This run uses the IHP SG13G2 PDK with a modified .lib file. The gates' delay, capacitance and power values were changed, so the results differ from those of the original IHP SG13G2. The other PDK files (.lef, .gds, wire RC) are unchanged.

File: config.mk
export PLATFORM = ihp-sg13g2
export DESIGN_NAME = cc_bus_arbiter
export DESIGN_NICKNAME = d
export VERILOG_FILES = /design/src/rtl/cc_bus_arbiter_pkg.sv /design/src/rtl/cc_bus_hold_counter.sv /design/src/rtl/cc_bus_arbiter.sv
export SDC_FILE = /design/constraint.sdc
export NUM_CORES = 1
export LEC_CHECK = 0
export ABC_CLOCK_PERIOD_IN_PS = 1700
export BUFFER_PORTS_ARGS = -buffer_cell sg13g2_buf_4
export CAP_MARGIN = 5
export CORE_AREA = 35 35 98 101
export DETAILED_ROUTE_END_ITERATION = 7
export DIE_AREA = 0 0 133 136
export GPL_ROUTABILITY_DRIVEN = 0
export LIB_FILES = /design/modified/sg13g2_stdcell_typ_1p20V_25C.lib
export PLACE_DENSITY_LB_ADDON = 0.2
export SLEW_MARGIN = 20
export SYNTH_ARGS = -nofsm -noshare
export SYNTH_HDL_FRONTEND = slang
export SYNTH_SLANG_ARGS = --single-unit
File: constraint.sdc
create_clock -name CC_BUSARB_CLOCK_50 -period 1.7 [get_ports CC_BUSARB_CLOCK_50]
set_input_delay 0.085 -clock CC_BUSARB_CLOCK_50 [delete_from_list [all_inputs] [get_ports CC_BUSARB_CLOCK_50]]
set_output_delay 0.085 -clock CC_BUSARB_CLOCK_50 [all_outputs]
set_load 0.01 [all_outputs]
File: src/rtl/cc_bus_arbiter_pkg.sv
// cc_bus_arbiter_pkg: shared state/owner encodings and defaults for the bus arbiter.
package cc_bus_arbiter_pkg;
    typedef enum logic [1:0] {
        IDLE     = 2'b00,
        OWN_CTRL = 2'b01,
        OWN_REG  = 2'b10,
        TURN     = 2'b11
    } state_t;
    // Owner encoding doubles as the mux selector value.
    localparam logic CTRL = 1'b0;
    localparam logic REG  = 1'b1;
    localparam int DEFAULT_MAX_CODE = 11;
endpackage

File: src/rtl/cc_bus_hold_counter.sv
// cc_bus_hold_counter: saturating hold counter with load-to-1 and increment enables.
module cc_bus_hold_counter #(
    parameter int WIDTH = 3,
    parameter int MAX   = 4
) (
    input  logic             clk,
    input  logic             rst_n,
    input  logic             load,
    input  logic             inc,
    output logic [WIDTH-1:0] cnt
);
    always_ff @(posedge clk or negedge rst_n)
        if (!rst_n) cnt <= '0;
        else if (load) cnt <= WIDTH'(1);
        else if (inc && cnt != WIDTH'(MAX)) cnt <= cnt + 1'b1;
endmodule

File: src/rtl/cc_bus_arbiter.sv
// cc_bus_arbiter: round-robin owner of the shared mux bus with bounded hold and one-cycle turnaround.
module cc_bus_arbiter
    import cc_bus_arbiter_pkg::*;
#(
    parameter int DATAWIDTH_MUX_SELECTION_REG     = 5,
    parameter int DATAWIDTH_MUX_SELECTION_CONTROL = 6,
    parameter int MAX_HOLD                        = 4,
    parameter int HOLD_CNT_WIDTH                  = 3,
    parameter int MAX_CODE                        = DEFAULT_MAX_CODE
) (
    input  logic                                       CC_BUSARB_CLOCK_50,
    input  logic                                       CC_BUSARB_RESET_InLow,
    input  logic                                       CC_BUSARB_ctrlReq_In,
    input  logic [DATAWIDTH_MUX_SELECTION_CONTROL-1:0] CC_BUSARB_ctrlCode_InBUS,
    input  logic                                       CC_BUSARB_regReq_In,
    input  logic [DATAWIDTH_MUX_SELECTION_REG-1:0]     CC_BUSARB_regCode_InBUS,
    output logic                                       CC_BUSARB_ctrlGrant_Out,
    output logic                                       CC_BUSARB_regGrant_Out,
    output logic                                       CC_BUSARB_selector_OutBUS,
    output logic [DATAWIDTH_MUX_SELECTION_CONTROL-1:0] CC_BUSARB_control_OutBUS,
    output logic [DATAWIDTH_MUX_SELECTION_REG-1:0]     CC_BUSARB_registro_OutBUS,
    output logic                                       CC_BUSARB_busValid_Out,
    output logic                                       CC_BUSARB_codeError_Out
);
    state_t state, nxt;
    logic last_owner, nxt_last;
    logic [HOLD_CNT_WIDTH-1:0] hold_cnt;
    logic hold_full, enter, stay;
    logic n_cg, n_rg, n_sel, n_err;
    logic [DATAWIDTH_MUX_SELECTION_CONTROL-1:0] n_ctrl;
    logic [DATAWIDTH_MUX_SELECTION_REG-1:0] n_reg;

    assign hold_full = hold_cnt == HOLD_CNT_WIDTH'(MAX_HOLD);

    always_comb begin
        nxt = state;
        case (state)
            OWN_CTRL: nxt = !CC_BUSARB_ctrlReq_In ? (CC_BUSARB_regReq_In ? TURN : IDLE)
                          : (CC_BUSARB_regReq_In && hold_full) ? TURN : OWN_CTRL;
            OWN_REG:  nxt = !CC_BUSARB_regReq_In ? (CC_BUSARB_ctrlReq_In ? TURN : IDLE)
                          : (CC_BUSARB_ctrlReq_In && hold_full) ? TURN : OWN_REG;
            // Ties go to whoever did not own the bus last.
            default:  nxt = (CC_BUSARB_ctrlReq_In && CC_BUSARB_regReq_In) ? (last_owner == REG ? OWN_CTRL : OWN_REG)
                          : CC_BUSARB_ctrlReq_In ? OWN_CTRL
                          : CC_BUSARB_regReq_In ? OWN_REG : IDLE;
        endcase
        n_cg     = nxt == OWN_CTRL;
        n_rg     = nxt == OWN_REG;
        enter    = (n_cg || n_rg) && nxt != state;
        stay     = (n_cg || n_rg) && nxt == state;
        n_sel    = n_cg ? CTRL : n_rg ? REG : CC_BUSARB_selector_OutBUS;
        nxt_last = n_cg ? CTRL : n_rg ? REG : last_owner;
        n_ctrl   = n_cg ? CC_BUSARB_ctrlCode_InBUS : '0;
        n_reg    = n_rg ? CC_BUSARB_regCode_InBUS : '0;
        n_err    = n_cg ? int'(CC_BUSARB_ctrlCode_InBUS) > MAX_CODE
                 : n_rg ? int'(CC_BUSARB_regCode_InBUS) > MAX_CODE : 1'b0;
    end

    always_ff @(posedge CC_BUSARB_CLOCK_50 or negedge CC_BUSARB_RESET_InLow)
        if (!CC_BUSARB_RESET_InLow) begin
            state                     <= IDLE;
            last_owner                <= REG;
            CC_BUSARB_ctrlGrant_Out   <= 1'b0;
            CC_BUSARB_regGrant_Out    <= 1'b0;
            CC_BUSARB_selector_OutBUS <= CTRL;
            CC_BUSARB_control_OutBUS  <= '0;
            CC_BUSARB_registro_OutBUS <= '0;
            CC_BUSARB_busValid_Out    <= 1'b0;
            CC_BUSARB_codeError_Out   <= 1'b0;
        end else begin
            state                     <= nxt;
            last_owner                <= nxt_last;
            CC_BUSARB_ctrlGrant_Out   <= n_cg;
            CC_BUSARB_regGrant_Out    <= n_rg;
            CC_BUSARB_selector_OutBUS <= n_sel;
            CC_BUSARB_control_OutBUS  <= n_ctrl;
            CC_BUSARB_registro_OutBUS <= n_reg;
            CC_BUSARB_busValid_Out    <= n_cg || n_rg;
            CC_BUSARB_codeError_Out   <= n_err;
        end

    cc_bus_hold_counter #(
        .WIDTH(HOLD_CNT_WIDTH),
        .MAX  (MAX_HOLD)
    ) u_hold (
        .clk  (CC_BUSARB_CLOCK_50),
        .rst_n(CC_BUSARB_RESET_InLow),
        .load (enter),
        .inc  (stay),
        .cnt  (hold_cnt)
    );
endmodule

File: ihp-sg13g2_excerpts/config.mk
# From ihp-sg13g2/config.mk (excerpt)
# A value set with ?= is a default, which the design's own settings replace.
export DONT_USE_CELLS += \
sg13g2_lgcp_1 \
sg13g2_sighold \
sg13g2_slgcp_1 \
sg13g2_dfrbp_2
export IO_PLACER_V ?= Metal2
export IO_PLACER_H ?= Metal3
export MIN_ROUTING_LAYER    ?= Metal2
export MAX_ROUTING_LAYER    ?= Metal5
File: ihp-sg13g2_excerpts/tech.lef
# From ihp-sg13g2/lef/sg13g2_tech.lef (excerpt)
LAYER Metal1
  TYPE ROUTING ;
  DIRECTION HORIZONTAL ;
  PITCH 0.42 ;
  WIDTH 0.16 ;
END Metal1
LAYER Metal2
  TYPE ROUTING ;
  DIRECTION VERTICAL ;
  PITCH 0.48 ;
  WIDTH 0.20 ;
END Metal2
LAYER Metal3
  TYPE ROUTING ;
  DIRECTION HORIZONTAL ;
  PITCH 0.42 ;
  WIDTH 0.20 ;
END Metal3
LAYER Metal4
  TYPE ROUTING ;
  DIRECTION VERTICAL ;
  PITCH 0.48 ;
  WIDTH 0.20 ;
END Metal4
LAYER Metal5
  TYPE ROUTING ;
  DIRECTION HORIZONTAL ;
  PITCH 0.42 ;
  WIDTH 0.20 ;
END Metal5
# From ihp-sg13g2/lef/sg13g2_stdcell.lef (excerpt)
SITE CoreSite
  CLASS CORE ;
  SIZE 0.48 BY 3.78 ;
END CoreSite
File: ihp-sg13g2_excerpts/setRC.tcl
# From ihp-sg13g2/setRC.tcl (excerpt)
# kohm/um and pF/um, for estimates until the routed wires are extracted.
set_layer_rc -layer Metal2 -resistance 2.53519E-03 -capacitance 1.69121E-04
set_layer_rc -layer Metal3 -resistance 1.54329E-03 -capacitance 1.82832E-04
set_layer_rc -layer Metal4 -resistance 6.31424E-04 -capacitance 1.66454E-04
set_layer_rc -layer Metal5 -resistance 6.84051E-04 -capacitance 8.57431E-05
set_wire_rc -signal -resistance 2.07259E-03 -capacitance 1.73072E-04
set_wire_rc -clock -resistance 2.48603E-03 -capacitance 1.44812E-04
File: ihp-sg13g2_excerpts/modified/cells.lib
/* modified .lib: these are not the original PDK's values */
/* An excerpt, not the whole library; the values are the modified ones that the flow read. It holds,
   for a selection of cell families, the type with the most instances after synthesis (run 1). Some
   cells of the worst setup path after synthesis (run 1) are included. Some of that path's arcs have
   their delay table, with only the index points near the path's slews and loads. Further tables are
   examples, with their first few index points only. Everything else is left out. */
/* /design/modified/sg13g2_stdcell_typ_1p20V_25C.lib (modified) */
library (sg13g2_stdcell_typ_1p20V_25C) {
  delay_model : table_lookup;
  capacitive_load_unit (1,pf);
  leakage_power_unit : "1pW";
  time_unit : "1ns";
  voltage_unit : "1V";
  input_threshold_pct_fall : 50;
  input_threshold_pct_rise : 50;
  nom_voltage : 1.2;
  output_threshold_pct_fall : 50;
  output_threshold_pct_rise : 50;
  slew_lower_threshold_pct_fall : 20;
  slew_lower_threshold_pct_rise : 20;
  slew_upper_threshold_pct_fall : 80;
  slew_upper_threshold_pct_rise : 80;
  power_lut_template (POWER_7x7ds1) {
    variable_1 : input_transition_time;
    variable_2 : total_output_net_capacitance;
  }
  lu_table_template (TIMING_DELAY_7x7ds1) {
    variable_1 : input_net_transition;
    variable_2 : total_output_net_capacitance;
  }
  power_lut_template (passive_POWER_7x1ds1) {
    variable_1 : input_transition_time;
  }
  cell (sg13g2_a21oi_1) {
    area : 9.072;
    cell_leakage_power : 167.136;
    pin (Y) {
      direction : "output";
      function : "!((A1*A2)+B1)";
      timing () {
        related_pin : "A1";
        timing_sense : negative_unate;
        timing_type : combinational;
        cell_rise (TIMING_DELAY_7x7ds1) {
          index_1 ("0.0186, 0.0966");
          index_2 ("0.001, 0.0234");
          values ( \
            "0.0548849, 0.209083", \
            "0.0849979, 0.24706" \
          );
        }
      }
    }
    pin (A1) {
      direction : "input";
      capacitance : 0.00274267;
      rise_capacitance : 0.00271719;
      fall_capacitance : 0.00276815;
    }
    pin (A2) {
      direction : "input";
      capacitance : 0.00277504;
      rise_capacitance : 0.0028172;
      fall_capacitance : 0.00273288;
    }
    pin (B1) {
      direction : "input";
      capacitance : 0.00261924;
      rise_capacitance : 0.00268341;
      fall_capacitance : 0.00255509;
    }
  }
  cell (sg13g2_and2_1) {
    area : 9.072;
    cell_leakage_power : 100.455;
    pin (X) {
      direction : "output";
      function : "(A*B)";
      timing () {
        related_pin : "B";
        timing_sense : positive_unate;
        timing_type : combinational;
        cell_rise (TIMING_DELAY_7x7ds1) {
          index_1 ("0.0966, 0.174");
          index_2 ("0.001, 0.0234");
          values ( \
            "0.155726, 0.262263", \
            "0.187976, 0.296346" \
          );
        }
      }
      internal_power () {
        related_pin : "B";
        rise_power (POWER_7x7ds1) {
          index_1 ("0.0186, 0.0966, 0.174");
          index_2 ("0.001, 0.0234");
          values ( \
            "0.00810521, 0.00852266", \
            "0.00784949, 0.00822319", \
            "0.00780291, 0.00811442" \
          );
        }
      }
    }
    pin (A) {
      direction : "input";
      capacitance : 0.00190692;
      rise_capacitance : 0.00190828;
      fall_capacitance : 0.00190556;
    }
    pin (B) {
      direction : "input";
      capacitance : 0.00190209;
      rise_capacitance : 0.00194212;
      fall_capacitance : 0.00186206;
    }
  }
  cell (sg13g2_buf_8) {
    area : 23.5872;
    cell_leakage_power : 831.228;
    pin (X) {
      direction : "output";
      function : "A";
      timing () {
        related_pin : "A";
        timing_sense : positive_unate;
        timing_type : combinational;
        cell_rise (TIMING_DELAY_7x7ds1) {
          index_1 ("0.0186, 0.0966");
          index_2 ("0.001, 0.1872");
          values ( \
            "0.0771012, 0.177621", \
            "0.129276, 0.231419" \
          );
        }
      }
    }
    pin (A) {
      direction : "input";
      capacitance : 0.00668131;
      rise_capacitance : 0.0067929;
      fall_capacitance : 0.00656972;
    }
  }
  cell (sg13g2_dfrbpq_1) {
    area : 48.9888;
    cell_leakage_power : 459.464;
    pin (Q) {
      direction : "output";
      function : "IQ";
      timing () {
        related_pin : "CLK";
        timing_sense : non_unate;
        timing_type : rising_edge;
        cell_fall (TIMING_DELAY_7x7ds1) {
          index_1 ("0.0186, 0.0966, 0.174");
          index_2 ("0.001, 0.0234, 0.039");
          values ( \
            "0.256113, 0.347136, 0.404593", \
            "0.318544, 0.409776, 0.467461", \
            "0.360514, 0.451698, 0.50932" \
          );
        }
      }
    }
    pin (CLK) {
      direction : "input";
      capacitance : 0.00221574;
      rise_capacitance : 0.00237548;
      fall_capacitance : 0.00202938;
      internal_power () {
        rise_power (passive_POWER_7x1ds1) {
          index_1 ("0.0186, 0.0966, 0.174");
          values ( \
            "0.0131457, 0.012686, 0.0127174" \
          );
        }
      }
    }
    pin (D) {
      direction : "input";
      capacitance : 0.0011357;
      rise_capacitance : 0.00112762;
      fall_capacitance : 0.00114378;
    }
    pin (RESET_B) {
      direction : "input";
      capacitance : 0.00406933;
      rise_capacitance : 0.00407727;
      fall_capacitance : 0.0040627;
    }
    ff (IQ,IQN) {
      clear : "RESET_B'";
      clocked_on : "CLK";
      next_state : "D";
    }
  }
  cell (sg13g2_inv_1) {
    area : 5.4432;
    cell_leakage_power : 50.4026;
    pin (Y) {
      direction : "output";
      function : "!(A)";
    }
    pin (A) {
      direction : "input";
      capacitance : 0.00203589;
      rise_capacitance : 0.00207263;
      fall_capacitance : 0.00199915;
    }
  }
  cell (sg13g2_inv_4) {
    area : 10.8864;
    pin (Y) {
      direction : "output";
      function : "!(A)";
      timing () {
        related_pin : "A";
        timing_sense : negative_unate;
        timing_type : combinational;
        cell_rise (TIMING_DELAY_7x7ds1) {
          index_1 ("0.174, 0.3294, 0.6408");
          index_2 ("0.001, 0.0936");
          values ( \
            "0.0649302, 0.274181", \
            "0.0785822, 0.36285", \
            "0.0936367, 0.49105" \
          );
        }
      }
    }
    pin (A) {
      direction : "input";
      capacitance : 0.00796698;
      rise_capacitance : 0.00810983;
      fall_capacitance : 0.00782406;
    }
  }
  cell (sg13g2_nand2b_2) {
    area : 14.5152;
    pin (Y) {
      direction : "output";
      function : "!(!A_N*B)";
      timing () {
        related_pin : "A_N";
        timing_sense : positive_unate;
        timing_type : combinational;
        cell_fall (TIMING_DELAY_7x7ds1) {
          index_1 ("0.0186, 0.0966");
          index_2 ("0.001, 0.0468");
          values ( \
            "0.130531, 0.291761", \
            "0.1897, 0.351278" \
          );
        }
      }
    }
    pin (A_N) {
      direction : "input";
      capacitance : 0.00182573;
      rise_capacitance : 0.00185263;
      fall_capacitance : 0.00179884;
    }
    pin (B) {
      direction : "input";
      capacitance : 0.004661;
      rise_capacitance : 0.00473796;
      fall_capacitance : 0.00458404;
    }
  }
  cell (sg13g2_nand3_1) {
    area : 9.072;
    cell_leakage_power : 118.571;
    pin (Y) {
      direction : "output";
      function : "!(A*B*C)";
      timing () {
        related_pin : "C";
        timing_sense : negative_unate;
        timing_type : combinational;
        cell_rise (TIMING_DELAY_7x7ds1) {
          index_1 ("0.0186, 0.0966, 0.174");
          index_2 ("0.001, 0.0234");
          values ( \
            "0.0486492, 0.148636", \
            "0.0957181, 0.216368", \
            "0.122884, 0.271557" \
          );
        }
      }
    }
    pin (A) {
      direction : "input";
      capacitance : 0.00239021;
      rise_capacitance : 0.00242006;
      fall_capacitance : 0.00236035;
    }
    pin (B) {
      direction : "input";
      capacitance : 0.00249788;
      rise_capacitance : 0.00258538;
      fall_capacitance : 0.00241038;
    }
    pin (C) {
      direction : "input";
      capacitance : 0.00247271;
      rise_capacitance : 0.00257321;
      fall_capacitance : 0.00237221;
    }
  }
  cell (sg13g2_nand4_1) {
    area : 10.8864;
    pin (Y) {
      direction : "output";
      function : "!(A*B*C*D)";
      timing () {
        related_pin : "C";
        timing_sense : negative_unate;
        timing_type : combinational;
        cell_fall (TIMING_DELAY_7x7ds1) {
          index_1 ("0.0186, 0.0966");
          index_2 ("0.001, 0.0234, 0.039");
          values ( \
            "0.122744, 0.398527, 0.588413", \
            "0.162502, 0.445008, 0.63554" \
          );
        }
      }
    }
    pin (A) {
      direction : "input";
      capacitance : 0.00238295;
      rise_capacitance : 0.00240905;
      fall_capacitance : 0.00235685;
    }
    pin (B) {
      direction : "input";
      capacitance : 0.00249858;
      rise_capacitance : 0.00257879;
      fall_capacitance : 0.00241836;
    }
    pin (C) {
      direction : "input";
      capacitance : 0.00251413;
      rise_capacitance : 0.00260489;
      fall_capacitance : 0.00242337;
    }
    pin (D) {
      direction : "input";
      capacitance : 0.00248945;
      rise_capacitance : 0.00259065;
      fall_capacitance : 0.00238826;
    }
  }
  cell (sg13g2_nor2b_1) {
    area : 9.072;
    cell_leakage_power : 113.324;
    pin (Y) {
      direction : "output";
      function : "!(A+!B_N)";
      timing () {
        related_pin : "A";
        timing_sense : negative_unate;
        timing_type : combinational;
        cell_rise (TIMING_DELAY_7x7ds1) {
          index_1 ("0.0186, 0.0966");
          index_2 ("0.001, 0.0234");
          values ( \
            "0.0646393, 0.307601", \
            "0.106605, 0.372149" \
          );
        }
      }
    }
    pin (A) {
      direction : "input";
      capacitance : 0.00292348;
      rise_capacitance : 0.00299738;
      fall_capacitance : 0.00284958;
    }
    pin (B_N) {
      direction : "input";
      capacitance : 0.00226593;
      rise_capacitance : 0.00229613;
      fall_capacitance : 0.00223574;
    }
  }
  cell (sg13g2_o21ai_1) {
    area : 9.072;
    cell_leakage_power : 170.964;
    pin (Y) {
      direction : "output";
      function : "!((A1+A2)*B1)";
      timing () {
        related_pin : "A1";
        timing_sense : negative_unate;
        timing_type : combinational;
        cell_rise (TIMING_DELAY_7x7ds1) {
          index_1 ("0.0186, 0.0966, 0.174");
          index_2 ("0.001, 0.0234, 0.039");
          values ( \
            "0.0875624, 0.292951, 0.433589", \
            "0.124906, 0.335402, 0.47641", \
            "0.149188, 0.371732, 0.513257" \
          );
        }
      }
      internal_power () {
        related_pin : "B1";
        rise_power (POWER_7x7ds1) {
          index_1 ("0.0186, 0.0966");
          index_2 ("0.001, 0.0234, 0.039");
          values ( \
            "0.00182971, 0.00238457, 0.00237633", \
            "0.00166401, 0.00212956, 0.00217166" \
          );
        }
      }
    }
    pin (A1) {
      direction : "input";
      capacitance : 0.00262981;
      rise_capacitance : 0.00270206;
      fall_capacitance : 0.00255756;
    }
    pin (A2) {
      direction : "input";
      capacitance : 0.00260567;
      rise_capacitance : 0.00275148;
      fall_capacitance : 0.00245985;
    }
    pin (B1) {
      direction : "input";
      capacitance : 0.00250351;
      rise_capacitance : 0.0025737;
      fall_capacitance : 0.00243332;
    }
  }
  cell (sg13g2_or2_1) {
    area : 9.072;
    cell_leakage_power : 94.2139;
    pin (X) {
      direction : "output";
      function : "(A+B)";
      timing () {
        related_pin : "A";
        timing_sense : positive_unate;
        timing_type : combinational;
        cell_rise (TIMING_DELAY_7x7ds1) {
          index_1 ("0.0186, 0.0966");
          index_2 ("0.001, 0.0234, 0.039");
          values ( \
            "0.0620034, 0.134575, 0.182351", \
            "0.102883, 0.176031, 0.223865" \
          );
        }
      }
    }
    pin (A) {
      direction : "input";
      capacitance : 0.00246875;
      rise_capacitance : 0.0024593;
      fall_capacitance : 0.00247819;
    }
    pin (B) {
      direction : "input";
      capacitance : 0.00229712;
      rise_capacitance : 0.00234896;
      fall_capacitance : 0.00224527;
    }
  }
}
# results with the modified .lib
## After elaboration in Yosys (flattened, before gate mapping)

Cells that the tools add are included.
W data, S select, Z words.

| word-level totals | value |
|---|---|
| register bits | 22 |
| input bits | 15 |
| logic and storage cells | 49 |

| operators by class | value |
|---|---|
| add/sub/neg operators | 1 |
| $lt $le $gt $ge | 2 |
| equality and inequality tests | 8 |
| muxes and demuxes | 19 |
| reductions and logical operators | 9 |

Operators with widths:

| operator | count |
|---|---|
| $mux W2 | 9 |
| $gt A6 B4 Y1 const B | 1 |
| $logic_and A1 B1 Y1 | 6 |
| $mux W3 | 2 |
| $mux W6 | 1 |
| $gt A5 B4 Y1 const B | 1 |
| $mux W1 | 5 |
| $mux W5 | 1 |
| $eq A2 B1 Y1 const B | 2 |
| $eq A2 B2 Y1 const B | 2 |
| $pmux W2 S2 | 1 |
| $reduce_bool A2 Y1 | 2 |
| $add A3 B1 Y3 const B | 1 |
| $eq A3 B3 Y1 const B | 1 |
| $ne A3 B3 Y1 const B | 1 |
| $eq A2 B2 Y1 | 1 |
| $ne A2 B2 Y1 | 1 |
| $logic_or A1 B1 Y1 | 1 |

## Logic depth before layout (Yosys ltp)

Gate-level depths: netlist (run 1).

| depth | value |
|---|---|
| depth after elaboration | 11 |
| gate-level depth with buffers | 6 |
| gate-level depth less buffers | 5 |

## By module

A second synthesis (run 1) with hierarchy kept.

| second synthesis, totals | value |
|---|---|
| cells, all modules | 89 |
| area, all modules | 1,730.9 um^2 |

By module, submodules not included:

| module | times used | cells each | area an instance (um^2) | sequential area each (um^2) |
|---|---|---|---|---|
| cc_bus_arbiter | 1 | 75 | 1,478.7 | 930.8 |
| cc_bus_hold_counter | 1 | 14 | 252.2 | 147.0 |

## Least setup slack after synthesis (run 1)

OpenSTA, ideal clock, no wires.

| timing path | value |
|---|---|
| path kind | register -> register |
| start point | reg state[1] |
| end point | reg CC_BUSARB_control_OutBUS[0] |
| setup time | 0.199 ns |
| data arrival time | 1.244 ns |
| data required time | 1.501 ns |
| path slack | 0.257 ns |
| cell stages (with the launch flop) | 6 |
| path buffers | 0 |
| cells stage by stage | dfrbpq_1 -> nand2b_2 -> nand3_1 -> nand4_1 -> inv_4 -> and2_1 |

| between the ends | value |
|---|---|
| longest elaborated chain between the ends | 4 |
| elaborated cells between the ends (all ways) | 5 |
| those cells by class | eq/ne (3); mux (2) |

Ends and longest elaborated chain:

| item | line | RTL |
|---|---|---|
| start: declaration | cc_bus_arbiter.sv:25 | `state_t state, nxt;` |
| start signal: assignment | cc_bus_arbiter.sv:71 | `state <= nxt;` |
| $eq A2 B2 Y1 or $eq A2 B1 Y1 (tied branches) | cc_bus_arbiter.sv:37 | `case (state)` |
| $pmux W2 S2 * | cc_bus_arbiter.sv:37 |  |
| $eq A2 B1 Y1 * | cc_bus_arbiter.sv:47 | `n_cg = nxt == OWN_CTRL;` |
| via n_cg | cc_bus_arbiter.sv:29 | `logic n_cg, n_rg, n_sel, n_err;` |
| $mux W6 * | cc_bus_arbiter.sv:53 | `n_ctrl = n_cg ? CC_BUSARB_ctrlCode_InBUS : '0;` |
| via n_ctrl[0] | cc_bus_arbiter.sv:30 | `logic [DATAWIDTH_MUX_SELECTION_CONTROL-1:0] n_ctrl;` |
| end signal: assignment | cc_bus_arbiter.sv:76 | `CC_BUSARB_control_OutBUS <= n_ctrl;` |
| end: declaration | cc_bus_arbiter.sv:20 | `output logic [DATAWIDTH_MUX_SELECTION_CONTROL-1:0] CC_BUSARB_control_OutBUS,` |

Mark *: on every way through the listed nets, which the timed path passes. The rest lies on a longest branch.
A chain may end at the register's enable or synchronous reset.

## Worst setup path in the final report (run 1)

| timing path | value |
|---|---|
| start point | reg state[0] |
| end point | reg CC_BUSARB_registro_OutBUS[0] |

| between the ends | value |
|---|---|
| longest elaborated chain between the ends | 4 |
| elaborated cells between the ends (all ways) | 5 |
| those cells by class | eq/ne (3); mux (2) |

Ends and longest elaborated chain:

| item | line | RTL |
|---|---|---|
| $eq A2 B2 Y1 or $eq A2 B1 Y1 (tied branches) | cc_bus_arbiter.sv:37 |  |
| $pmux W2 S2 * | cc_bus_arbiter.sv:37 |  |
| $eq A2 B2 Y1 * | cc_bus_arbiter.sv:48 | `n_rg = nxt == OWN_REG;` |
| via n_rg | cc_bus_arbiter.sv:29 |  |
| $mux W5 * | cc_bus_arbiter.sv:54 | `n_reg = n_rg ? CC_BUSARB_regCode_InBUS : '0;` |
| via n_reg[0] | cc_bus_arbiter.sv:31 | `logic [DATAWIDTH_MUX_SELECTION_REG-1:0] n_reg;` |
| end signal: assignment | cc_bus_arbiter.sv:77 | `CC_BUSARB_registro_OutBUS <= n_reg;` |
| end: declaration | cc_bus_arbiter.sv:21 | `output logic [DATAWIDTH_MUX_SELECTION_REG-1:0] CC_BUSARB_registro_OutBUS,` |

Marked as above.

## The excerpt's cells in the synthesized netlist (run 1)

Cells by type:

| cell type | count | total area (um^2) |
|---|---|---|
| dfrbpq_1 | 22 | 1,077.8 |
| and2_1 | 11 | 99.8 |
| o21ai_1 | 7 | 63.5 |
| a21oi_1 | 5 | 45.4 |
| inv_1 | 5 | 27.2 |
| nand3_1 | 4 | 36.3 |
| nor2b_1 | 3 | 27.2 |
| nand2b_2 | 2 | 29.0 |
| nand4_1 | 2 | 21.8 |
| or2_1 | 2 | 18.1 |
| buf_8 | 1 | 23.6 |
| inv_4 | 1 | 10.9 |
| other types (12) | 23 | 248.5 |
| all cells | 88 | 1,729.0 |

## Cell delays on the worst setup path before layout (run 1)

OpenSTA, ideal clock, no wires.

| launch | value |
|---|---|
| path kind | register -> register |
| launch clock arrival | 0.0000 ns |

Arc by arc:

| cell type | arc | edges | input slew (ns) | fanout | output load (pF) | cell delay (ns) | output arrival (ns) |
|---|---|---|---|---|---|---|---|
| dfrbpq_1 | CLK -> Q | rise -> fall | 0.0000 | 6 | 0.0157 | 0.3008 | 0.3008 |
| nand2b_2 | A_N -> Y | fall -> fall | 0.0939 | 7 | 0.0182 | 0.2482 | 0.5490 |
| nand3_1 | C -> Y | fall -> rise | 0.1271 | 1 | 0.0026 | 0.1159 | 0.6649 |
| nand4_1 | C -> Y | rise -> fall | 0.0801 | 3 | 0.0131 | 0.3056 | 0.9705 |
| inv_4 | A -> Y | fall -> rise | 0.2796 | 8 | 0.0152 | 0.1142 | 1.0847 |
| and2_1 | B -> X | rise -> rise | 0.1035 | 1 | 0.0011 | 0.1592 | 1.2439 |

| at the end point | value |
|---|---|
| data arrival time | 1.2439 ns |
| data required time | 1.5013 ns |
| path slack | 0.2573 ns |

# results with the modified .lib
==> metrics.md, run 1 <==
| Metric | Value |
|---|---|
| DRC errors left | `0` |
| Register area | `0.00108 mm²` |
| FP Rows | `16` |
| CP endpoint kind | `flip-flop` |
| Vias in the first global route | `751` |
| Status | `finished, final reports clean` |
| PD cells | `roughly 680 mW/mm²` |
| Die height | `approximately 140 µm` |
| Worst r2r src | `state[0]` |
| XOR/XNOR Fraction of Synth Area | `0%` |
| Pins Over Slew Limit | `0` |
| CTS tree | `built` |
| Multi-input gate area | `between 600 and 700 µm²` |
| First-pass GRT wire length | `5260 µm` |
| Worst slew pin tran | `~370 ps` |
| # fillers | `168` |
| Mapped Cells | `88` |
| Yosys cell types | `24` |
| Post-route cell area | `between 0.002 and 0.0025 mm²` |
| Max-fanout violation count | `0` |
| Top achievable clock speed | `0.650 GHz` |
| Tapcells | `0` |
| Drt pass-1 iters | `4` |
| Post-synthesis net count | `103` |
| Port Buf Inserts | `30` |
| Clk Latency, worst-skew pair | `260 ps` |
| Compound-Gate Fraction of Synth Area | `a little over a tenth` |
| Hold crit path type | `in2reg` |
| RSZ-0062 raised after global routing | `false` |
| Post-route ant nets | `0` |
| Max-Cap Viols | `0` |
| CTS root buf | `buf_2` |
| Worst setup path end | `CC_BUSARB_registro_OutBUS[0]` |
| Crit path launch | `state[0]` |
| Total track usage | `roughly 2.8%` |
| Largest family of logic cells by synthesized area | `simple AND/OR/NAND/NOR gates` |
| Vias | `around 770` |
| Post-synthesis simple-gate area fraction | `23.0%` |
| Wire per inst | `between 20 and 30 µm` |
| I/O pins | `31` |
| Synth warn | `1` |
| Slew margin rel. | `about 85%` |
| Placeable Area | `0.00380 mm²` |
| R2R cell count | `4` |
| Synth Register Bits | `22` |
| Required @ worst endpoint | `~1800 ps` |
| Max VDD drop | `4.05 mV` |
| Critical path type | `reg2reg` |
| Core Util, Final | `63.7%` |
| Part of the cycle the worst path needs | `between 90% and 100%` |
| Startpoint types | `flip-flop` |
| H-Tree Depth | `2` |
| Crit path time final | `approximately 1500 ps` |
| Fin nets | `157` |
| Detailed Route Iter0 Violations | `33` |
| Post-synthesis mux area share | `0%` |
| Dpl cell area | `between 0.002 and 0.0025 mm²` |
| Grt ovf | `0` |
| R2r endpoint | `CC_BUSARB_registro_OutBUS[0]` |
| Post-synthesis sequential area ratio | `62.3%` |
| Leak Pwr | `roughly 140 nW` |
| Final wirelength | `between 3000 and 4000 µm` |
| Worst Path Max Fanout | `8` |
| Setup violations, final | `0` |
| Max Root-Sink Buffers | `2` |
| Die area | `0.0181 mm²` |
| Clock skew | `6.62 ps` |
| Clock Sinks | `22` |
| Initial Util | `between 40% and 50%` |
| Die X | `~130 µm` |
| Worst EP arrival | `1610 ps` |
| Avg Cell Area, Syn | `between 15 and 20 µm²` |
| DP Wirelength | `2940 µm` |
| Metal2 Wirelength | `~1900 µm` |
| CTS Buf Count | `5` |
| Ratio of cells with drive above 1 in the final layout | `roughly 34%` |
| Metal4 routed WL | `around 27 µm` |
| Syn Std Cell Area | `between 0.0015 and 0.002 mm²` |
| Metal3 routed WL | `between 1500 and 2000 µm` |
| Area growth syn-to-layout | `40.1%` |
| Internal reg-to-reg setup slack | `between 150 and 200 ps` |
| Largest net degree at the start of global routing | `9` |
| Ant. Diodes | `0` |
| Vias per cell | `5.42` |
| Final hold vios | `0` |
| Initial antenna violation count | `0` |
| Clock transition at path regs | `approximately 80 ps` |
| Fin Setup TNS | `0 ps` |
-- cell families after synthesis --
group                  Yosys count
AOI/OAI and AO/OA               18
buffers and inverters            8
DFF                             22
and+or+nand+nor                 40
-- routing by layer --
layer / vias to the layer above / global-route usage, % / share of wire (%)
Metal1: 429 / - / -
Metal2: 338 / 6.95 / 53
Metal3: 2 / 4.61 / 46
Metal5: - / 0 / 0
Metal4: 0 / 0 / 0.74
-- where the power goes --
group / switching [mW] / internal, mW / total (mW)
clock network: 0.0855 / 0.114 / 0.200
registers: 0.0402 / 1.01 / 1.05
logic: 0.151 / 0.243 / 0.394
-- Yosys cell counts --
master    instances  area [µm²]
a21o_1            3        38.1
or2_1             2        18.1
nand2b_1          1        9.07
nor4_1            2        21.8
nor2b_1           3        27.2
dfrbpq_1         22        1080
nand2b_2          2        29.0
nand4_1           2        21.8
and3_1            1        12.7
a22oi_1           2        21.7
nor3_2            2        32.7
nand2_1           4        29.0
a21oi_1           5        45.4
and2_1           11        99.8
nand3_1           4        36.3
inv_4             1        10.9
buf_2             1        9.07
inv_1             5        27.2
a221oi_1          1        14.5
buf_8             1        23.6
o21ai_1           7        63.5
nor3_1            3        27.2
nand3b_1          2        25.4
nor2_1            1        7.26
-- registers in the layout, indices dropped and copies added (netlist names) --
register,count
CC_BUSARB_busValid_Out,1
CC_BUSARB_codeError_Out,1
CC_BUSARB_control_OutBUS,6
CC_BUSARB_ctrlGrant_Out,1
CC_BUSARB_regGrant_Out,1
CC_BUSARB_registro_OutBUS,5
CC_BUSARB_selector_OutBUS,1
last_owner,1
state,2
u_hold.cnt,3
-- stage by stage --
stage	total power, mW	worst slack (ps)	hold WS, ps	instances
3_3_place_gp	1.42	183	317	124
5_1_grt	1.72	2.28	5.86	142
4_1_cts	1.62	52.7	4.65	131
6_report	1.64	161	41.8	142
2_1_floorplan	1.26	257	225	88
3_5_place_dp	1.43	91.7	322	124
-- layout by cell type, fill, tap and decap left out, drive strengths merged, types with 3 or more instances in the layout --
master / count
nand2b: 3
inv: 6
buf: 49
a21oi: 5
o21ai: 7
nor2b: 3
dlygate4sd3: 7
and2: 11
dfrbpq: 22
nand2: 4
a21o: 3
nor3: 5
nand3: 4
-- critical path, stage by stage, from the launching register on --
cell	delay, ps
dfrbpq_2	360
nand2b_2	200
and3_1	180
nor3_2	360
and2_1	250
-- how the worst min path moves through the flow --
stage,start,end,slack (ps),depth (start not counted)
4_1_cts,CC_BUSARB_regCode_InBUS[1],CC_BUSARB_registro_OutBUS[1],5,2
6_report,CC_BUSARB_ctrlCode_InBUS[2],CC_BUSARB_control_OutBUS[2],40,2
2_1_floorplan,CC_BUSARB_ctrlCode_InBUS[0],CC_BUSARB_control_OutBUS[0],220,1
5_1_grt,CC_BUSARB_ctrlCode_InBUS[3],CC_BUSARB_control_OutBUS[3],6,2
3_3_place_gp,CC_BUSARB_regCode_InBUS[1],CC_BUSARB_registro_OutBUS[1],320,2
3_5_place_dp,CC_BUSARB_ctrlCode_InBUS[0],CC_BUSARB_control_OutBUS[0],320,2
-- timing repair --
action	4_1_cts	5_1_grt
setup buffers	0	4
endpoints found under the setup margin	0	17
hold endpoints to repair	0	7
resized for setup	0	6
hold buffers	0	7
-- final cells by class --
cell class                      instances  area share, %
Multi-Input combinational cell         58           24.8
Timing Repair Buffer                   49           26.3
Sequential cell                        22           44.7
Clock buffer                            7           2.62
Inverter                                6           1.57
(Power assumes the default switching activity.)
==> inputs of run 2 (changes only) <==
- REMOVE_ABC_BUFFERS: not set -> 1
# results with the modified .lib
==> metrics.md, run 2 (same netlist as run 1, synthesis figures left out) <==
| Metric | Value |
|---|---|
| Die X | `133 µm (unchanged)` |
| Most frequent cells in the layout | `buf_4 (30), dfrbpq_1 (21), and2_1 (11), buf_1 (11), buf_2 (8) (was buf_4 (30), dfrbpq_1 (19), buf_1 (12))` |
| Area growth syn-to-layout | `37.9% (was 40.1%)` |
| Worst EP arrival | `1670 ps (was 1610 ps)` |
| Die area | `0.0181 mm² (unchanged)` |
| Initial antenna violation count | `0 (unchanged)` |
| Initial Util | `45.5% (unchanged)` |
| Hold Crit Start | `CC_BUSARB_ctrlCode_InBUS[1] (was CC_BUSARB_ctrlCode_InBUS[2])` |
| Max-Cap Viols | `0 (unchanged)` |
| Post-route ant nets | `0 (unchanged)` |
| FP Rows | `16 (unchanged)` |
| Fin nets | `156 (was 157)` |
| Vias in the first global route | `753 (was 751)` |
| First-pass GRT wire length | `5100 µm (was 5260 µm)` |
| Crit path time final | `1590 ps (was 1540 ps)` |
| Critical Path Slowest Stage Cell | `dfrbpq_2 (unchanged)` |
| Grt ovf | `0 (unchanged)` |
| Slew margin rel. | `88.0% (was 85.4%)` |
| CP endpoint kind | `flip-flop (unchanged)` |
| Worst slew pin tran | `300 ps (was 366 ps)` |
| Crit path launch | `state[0] (unchanged)` |
| Status | `finished, final reports clean (unchanged)` |
| Max Root-Sink Buffers | `2 (unchanged)` |
| # fillers | `191 (was 168)` |
| PD cells | `684 mW/mm² (was 679 mW/mm²)` |
| Ratio of cells with drive above 1 in the final layout | `31.2% (was 33.8%)` |
| Clock skew | `10.7 ps (was 6.62 ps)` |
| Critical path type | `reg2reg (unchanged)` |
| Final wirelength | `3800 µm (was 3650 µm)` |
| Setup violations, final | `0 (unchanged)` |
| Port Buf Inserts | `30 (unchanged)` |
| Vias | `803 (was 769)` |
| Ant. Diodes | `0 (unchanged)` |
| Placeable Area | `0.00380 mm² (unchanged)` |
| Max FFs per register | `6 (unchanged)` |
| Detailed Route Iter0 Violations | `42 (was 33)` |
| Final hold vios | `0 (unchanged)` |
| Hold slack | `34.8 ps (was 41.8 ps)` |
| Worst Path Max Fanout | `7 (was 8)` |
| H-Tree Depth | `2 (unchanged)` |
| Tapcells | `0 (unchanged)` |
| Part of the cycle the worst path needs | `93.6% (was 90.6%)` |
| Clock Sinks | `22 (unchanged)` |
| CTS root buf | `buf_2 (unchanged)` |
| Required @ worst endpoint | `1780 ps (was 1770 ps)` |
| Register area | `0.00108 mm² (about the same)` |
| Total track usage | `2.73% (was 2.82%)` |
| Vias per cell | `5.70 (was 5.42)` |
| I/O pins | `31 (unchanged)` |
| Clock transition at path regs | `80 ps (about the same)` |
| Pins Over Slew Limit | `0 (unchanged)` |
| Top flop regs | `CC_BUSARB_control_OutBUS x6, CC_BUSARB_registro_OutBUS x5, u_hold.cnt x3 (unchanged)` |
| Clk Latency, worst-skew pair | `280 ps (was 260 ps)` |
| CP cell instances | `nand2b_2 > and3_1 > nor3_2 > buf_2 > and2_1 (was nand2b_2 > and3_1 > nor3_2 > and2_1)` |
| Max VDD drop | `2.55 mV (was 4.05 mV)` |
| Drt pass-1 iters | `4 (unchanged)` |
| Die height | `136 µm (unchanged)` |
| DP Wirelength | `2980 µm (was 2940 µm)` |
| Hold crit path type | `in2reg (unchanged)` |
| Leading cell type in the layout, fill and taps excluded | `buf_4 (unchanged)` |
| Multi-input gate area | `581 µm² (was 601 µm²)` |
| CTS Buf Count | `5 (unchanged)` |
| Largest Register | `CC_BUSARB_control_OutBUS (unchanged)` |
| CTS tree | `built (unchanged)` |
| Top achievable clock speed | `0.628 GHz (was 0.650 GHz)` |
| CP max stage delay | `370 ps (was 360 ps)` |
| Max-fanout violation count | `0 (unchanged)` |
| Worst r2r src | `state[0] (unchanged)` |
| DRC errors left | `0 (unchanged)` |
| Startpoint types | `flip-flop (unchanged)` |
| Wire per inst | `26.9 µm (was 25.7 µm)` |
| Leak Pwr | `139 nW (was 143 nW)` |
| Core Util, Final | `62.7% (was 63.7%)` |
| Largest net degree at the start of global routing | `9 (unchanged)` |
## run 2: cell count changes in the layout (fill, tap and decap cells not counted)
cell,previous run,this run
nor4_2,1,0
a21oi_2,1,0
nor2_2,1,0
buf_2,7,8
a21oi_1,4,5
dlygate4sd3_1,7,6
nor2_1,0,1
dfrbpq_1,19,21
dfrbpq_2,3,1
nor4_1,1,2
buf_1,12,11
## run 2: worst max-delay path, delay by kind of cell (launching register included)
kind	cells	cell delay, ps
buffers and inverters	1	180
DFF	1	370
and+or+nand+nor	4	850
## run 2: final timing paths
path                                           endpoint  slack [ps]  cells past startpoint
min in group asynchronous  CC_BUSARB_registro_OutBUS[1]         100                      1
hold reg to reg               CC_BUSARB_selector_OutBUS         500                      1
setup / recovery           CC_BUSARB_registro_OutBUS[2]         110                      5
hold / removal              CC_BUSARB_control_OutBUS[1]          30                      2
max in group asynchronous   CC_BUSARB_control_OutBUS[4]        1290                      2
setup reg to reg           CC_BUSARB_registro_OutBUS[2]         110                      5
## run 2: metal layers
metal,global-route usage (%),wire [µm],vias to the layer above
Metal4,0,28,0
Metal1,-,-,427
Metal3,4.75,1690,8
Metal2,6.36,2080,368
Metal5,0,0,-
## run 2: stage by stage
step                worst slack (ps)  total power [mW]  std cells  TNS (ps)  area [µm²]
global route                   -6.53              1.70        141     -6.53        2380
floorplan                        257              1.23         86         0        1700
finish                           109              1.63        141         0        2380
detailed placement              28.2              1.42        122         0        2180
CTS                             10.1              1.61        129         0        2240
global placement                 133              1.41        122         0        2180
## run 2: final cells by class
class,instances,share of cell area [%]
Timing Repair Buffer,48,26.1
Inverter,6,1.60
Sequential cell,22,45.3
Multi-Input combinational cell,58,24.4
Clock buffer,7,2.66
## run 2: report_power, final
group          internal [mW]  switching (mW)  total (mW)
sequential              1.00          0.0385        1.04
clock                  0.115          0.0923       0.207
combinational          0.234           0.147       0.381
total                   1.35           0.278        1.63
## run 2: what timing repair did
item	in CTS	in global routing
endpoints found under the setup margin	4	14
setup buffers	0	6
gates resized for setup	0	1
hold endpoints to repair	0	6
pin swaps	1	1
hold buffers	0	6
==> inputs of run 3 (changes only) <==
- CORE_AREA: 35 35 98 101 -> 18 18 81 84
- DIE_AREA: 0 0 133 136 -> 0 0 99 102
# results with the modified .lib
==> metrics.md, run 3 (same netlist as run 1, synthesis figures left out) <==
| Metric | Value |
|---|---|
| Die height | `102 µm (was 136 µm)` |
| Initial antenna violation count | `0 (unchanged)` |
| Clock Sinks | `22 (unchanged)` |
| Area growth syn-to-layout | `39.8% (was 37.9%)` |
| Most frequent CP cell | `nor3_2` |
| Status | `finished, final reports clean (unchanged)` |
| Internal reg-to-reg setup slack | `110 ps (about the same)` |
| DP Wirelength | `2370 µm (was 2980 µm)` |
| FP Rows | `17 (was 16)` |
| Drt pass-1 iters | `4 (unchanged)` |
| CTS tree | `built (unchanged)` |
| Worst Hold Path Cells | `2 (unchanged)` |
| Dpl cell area | `0.00220 mm² (was 0.00218 mm²)` |
| Tapcells | `0 (unchanged)` |
| Post-route cell area | `0.00242 mm² (was 0.00238 mm²)` |
| Slew margin rel. | `87.1% (was 88.0%)` |
| Die area | `0.0101 mm² (was 0.0181 mm²)` |
| R2r endpoint | `last_owner (was CC_BUSARB_registro_OutBUS[2])` |
| Switching part of the total | `16.9% (was 17.0%)` |
| Setup violations, final | `0 (unchanged)` |
| Post-route ant nets | `0 (unchanged)` |
| CP cell instances | `nand3b_1 > nor3_2 > nor3_2 > buf_2 > buf_1 > a21oi_1 (was nand2b_2 > and3_1 > nor3_2 > buf_2 > and2_1)` |
| Largest net degree at the start of global routing | `9 (unchanged)` |
| CP max stage delay | `370 ps (about the same)` |
| Most frequent cells in the layout | `buf_4 (30), dfrbpq_1 (20), and2_1 (11), buf_1 (11), buf_2 (8) (was buf_4 (30), dfrbpq_1 (21), and2_1 (11), buf_1 (11), buf_2 (8))` |
| Largest Register | `CC_BUSARB_control_OutBUS (unchanged)` |
| Clock transition at path regs | `80 ps (about the same)` |
| Fin nets | `157 (was 156)` |
| Post-Layout Cell Count | `142 (was 141)` |
| Placeable Area | `0.00401 mm² (was 0.00380 mm²)` |
| Worst-case hold path end point | `CC_BUSARB_control_OutBUS[1] (unchanged)` |
| CTS Buf Count | `5 (unchanged)` |
| Vias per cell | `5.51 (was 5.70)` |
| Clock share of power | `12.4% (was 12.7%)` |
| Crit path time final | `1590 ps (about the same)` |
| Leading cell type in the layout, fill and taps excluded | `buf_4 (unchanged)` |
| Grt ovf | `0 (unchanged)` |
| Part of the cycle the worst path needs | `93.6% (about the same)` |
| Pins Over Slew Limit | `0 (unchanged)` |
| CTS root buf | `buf_2 (unchanged)` |
| Multi-input gate area | `595 µm² (was 581 µm²)` |
| Die X | `99 µm (was 133 µm)` |
| Detailed Route Iter0 Violations | `59 (was 42)` |
| Initial Util | `43.1% (was 45.5%)` |
| Sequential power share | `63.8% (was 63.9%)` |
| Worst r2r src | `state[0] (unchanged)` |
| Startpoint types | `flip-flop (unchanged)` |
| Hold Crit Start | `CC_BUSARB_ctrlCode_InBUS[1] (unchanged)` |
| Combinational share of power | `23.7% (was 23.4%)` |
| H-Tree Depth | `2 (unchanged)` |
| Clock skew | `6.38 ps (was 10.7 ps)` |
| Worst Path Max Fanout | `8 (was 7)` |
| PD cells | `679 mW/mm² (was 684 mW/mm²)` |
| Final hold vios | `0 (unchanged)` |
| Required @ worst endpoint | `1760 ps (was 1780 ps)` |
| Total track usage | `4.41% (was 2.73%)` |
| Ratio of cells with drive above 1 in the final layout | `33.1% (was 31.2%)` |
| Max-Cap Viols | `0 (unchanged)` |
| Max Root-Sink Buffers | `2 (unchanged)` |
| First-pass GRT wire length | `4580 µm (was 5100 µm)` |
| Ant. Diodes | `0 (unchanged)` |
| Cells after DPL | `125 (was 122)` |
| Max VDD drop | `2.66 mV (was 2.55 mV)` |
| Final wirelength | `3130 µm (was 3800 µm)` |
| I/O pins | `31 (unchanged)` |
| Max FFs per register | `6 (unchanged)` |
| Vias in the first global route | `726 (was 753)` |
| Max-fanout violation count | `0 (unchanged)` |
| R2R cell count | `6 (was 5)` |
| DRC errors left | `0 (unchanged)` |
| Leak Pwr | `156 nW (was 139 nW)` |
| Hold crit path type | `in2reg (unchanged)` |
| Clk Latency, worst-skew pair | `270 ps (was 280 ps)` |
| Top flop regs | `CC_BUSARB_control_OutBUS x6, CC_BUSARB_registro_OutBUS x5, u_hold.cnt x3 (unchanged)` |
| Vias | `783 (was 803)` |
| Port Buf Inserts | `30 (unchanged)` |
| Register area | `0.00108 mm² (about the same)` |
| CP endpoint kind | `flip-flop (unchanged)` |
| Worst slew pin tran | `323 ps (was 300 ps)` |
| P_int | `1.36 mW (was 1.35 mW)` |
| Net Sw Power | `277 µW (was 278 µW)` |
| Critical path type | `reg2reg (unchanged)` |
| Critical Path Slowest Stage Cell | `dfrbpq_2 (unchanged)` |
| # fillers | `200 (was 191)` |
| Wire per inst | `22.0 µm (was 26.9 µm)` |
| Worst EP arrival | `1650 ps (was 1670 ps)` |
| Top achievable clock speed | `0.629 GHz (was 0.628 GHz)` |
-- run 3: changes by cell type in the layout (fill, tap and decap cells not counted), sizes merged --
cell         change
dlygate4sd3      +1
-- run 3: routing by layer --
layer	vias to the layer above	wire length (µm)	global-route usage, %
Metal4	0	15	0
Metal1	427	-	-
Metal2	350	1800	12.1
Metal5	-	0	0
Metal3	6	1310	6.17
-- run 3: area by class of cell --
type | count | area share, %
Inverter | 6 | 1.58
Clock buffer | 7 | 2.63
Sequential cell | 22 | 44.7
Multi-Input combinational cell | 58 | 24.6
Timing Repair Buffer | 49 | 26.4
-- run 3: worst max path at each step --
stage,startpoint,end,slack [ps],cells past startpoint
6_report,state[0],last_owner,110,6
5_1_grt,state[1],last_owner,-20,6
4_1_cts,state[1],CC_BUSARB_control_OutBUS[1],50,5
3_5_place_dp,state[0],CC_BUSARB_registro_OutBUS[2],110,4
3_3_place_gp,state[1],CC_BUSARB_control_OutBUS[2],140,5
2_1_floorplan,state[1],CC_BUSARB_control_OutBUS[0],260,5
-- run 3: power groups by stage --
stage / sequential, mW / combinational (mW) / clock [mW]
2_1_floorplan: 1.07 / 0.160 / 0
6_report: 1.05 / 0.389 / 0.204
3_5_place_dp: 1.06 / 0.357 / 0
5_1_grt: 1.06 / 0.420 / 0.230
3_3_place_gp: 1.06 / 0.357 / 0
4_1_cts: 1.04 / 0.358 / 0.209
-- run 3: worst max-delay path, delay by kind of cell, from the launching register on --
kind / cells / cell delay [ps]
buf+inv: 2 / 290
flops: 1 / 370
compound gates: 1 / 60
simple gates: 3 / 660
-- run 3: through the flow --
| step | util, % | setup TNS [ps] | worst slack [ps] | total power [mW] | hold slack, ps |
|---|---|---|---|---|---|
| floorplan | - | 0 | 257 | 1.23 | 205 |
| global placement | 54.8 | 0 | 144 | 1.42 | 317 |
| detailed placement | 54.8 | 0 | 115 | 1.42 | 317 |
| CTS | 56.4 | 0 | 47.7 | 1.61 | 19.1 |
| global route | 60.3 | -17.8 | -17.8 | 1.71 | 1.83 |
| finish | 60.3 | 0 | 109 | 1.64 | 34.2 |
-- run 3: timing repair --
action / 4_1_cts / 5_1_grt
endpoints found under the setup margin: 0 / 16
setup buffers: 0 / 3
resized for setup: 0 / 4
hold buffers: 0 / 7
hold endpoints to repair: 0 / 7
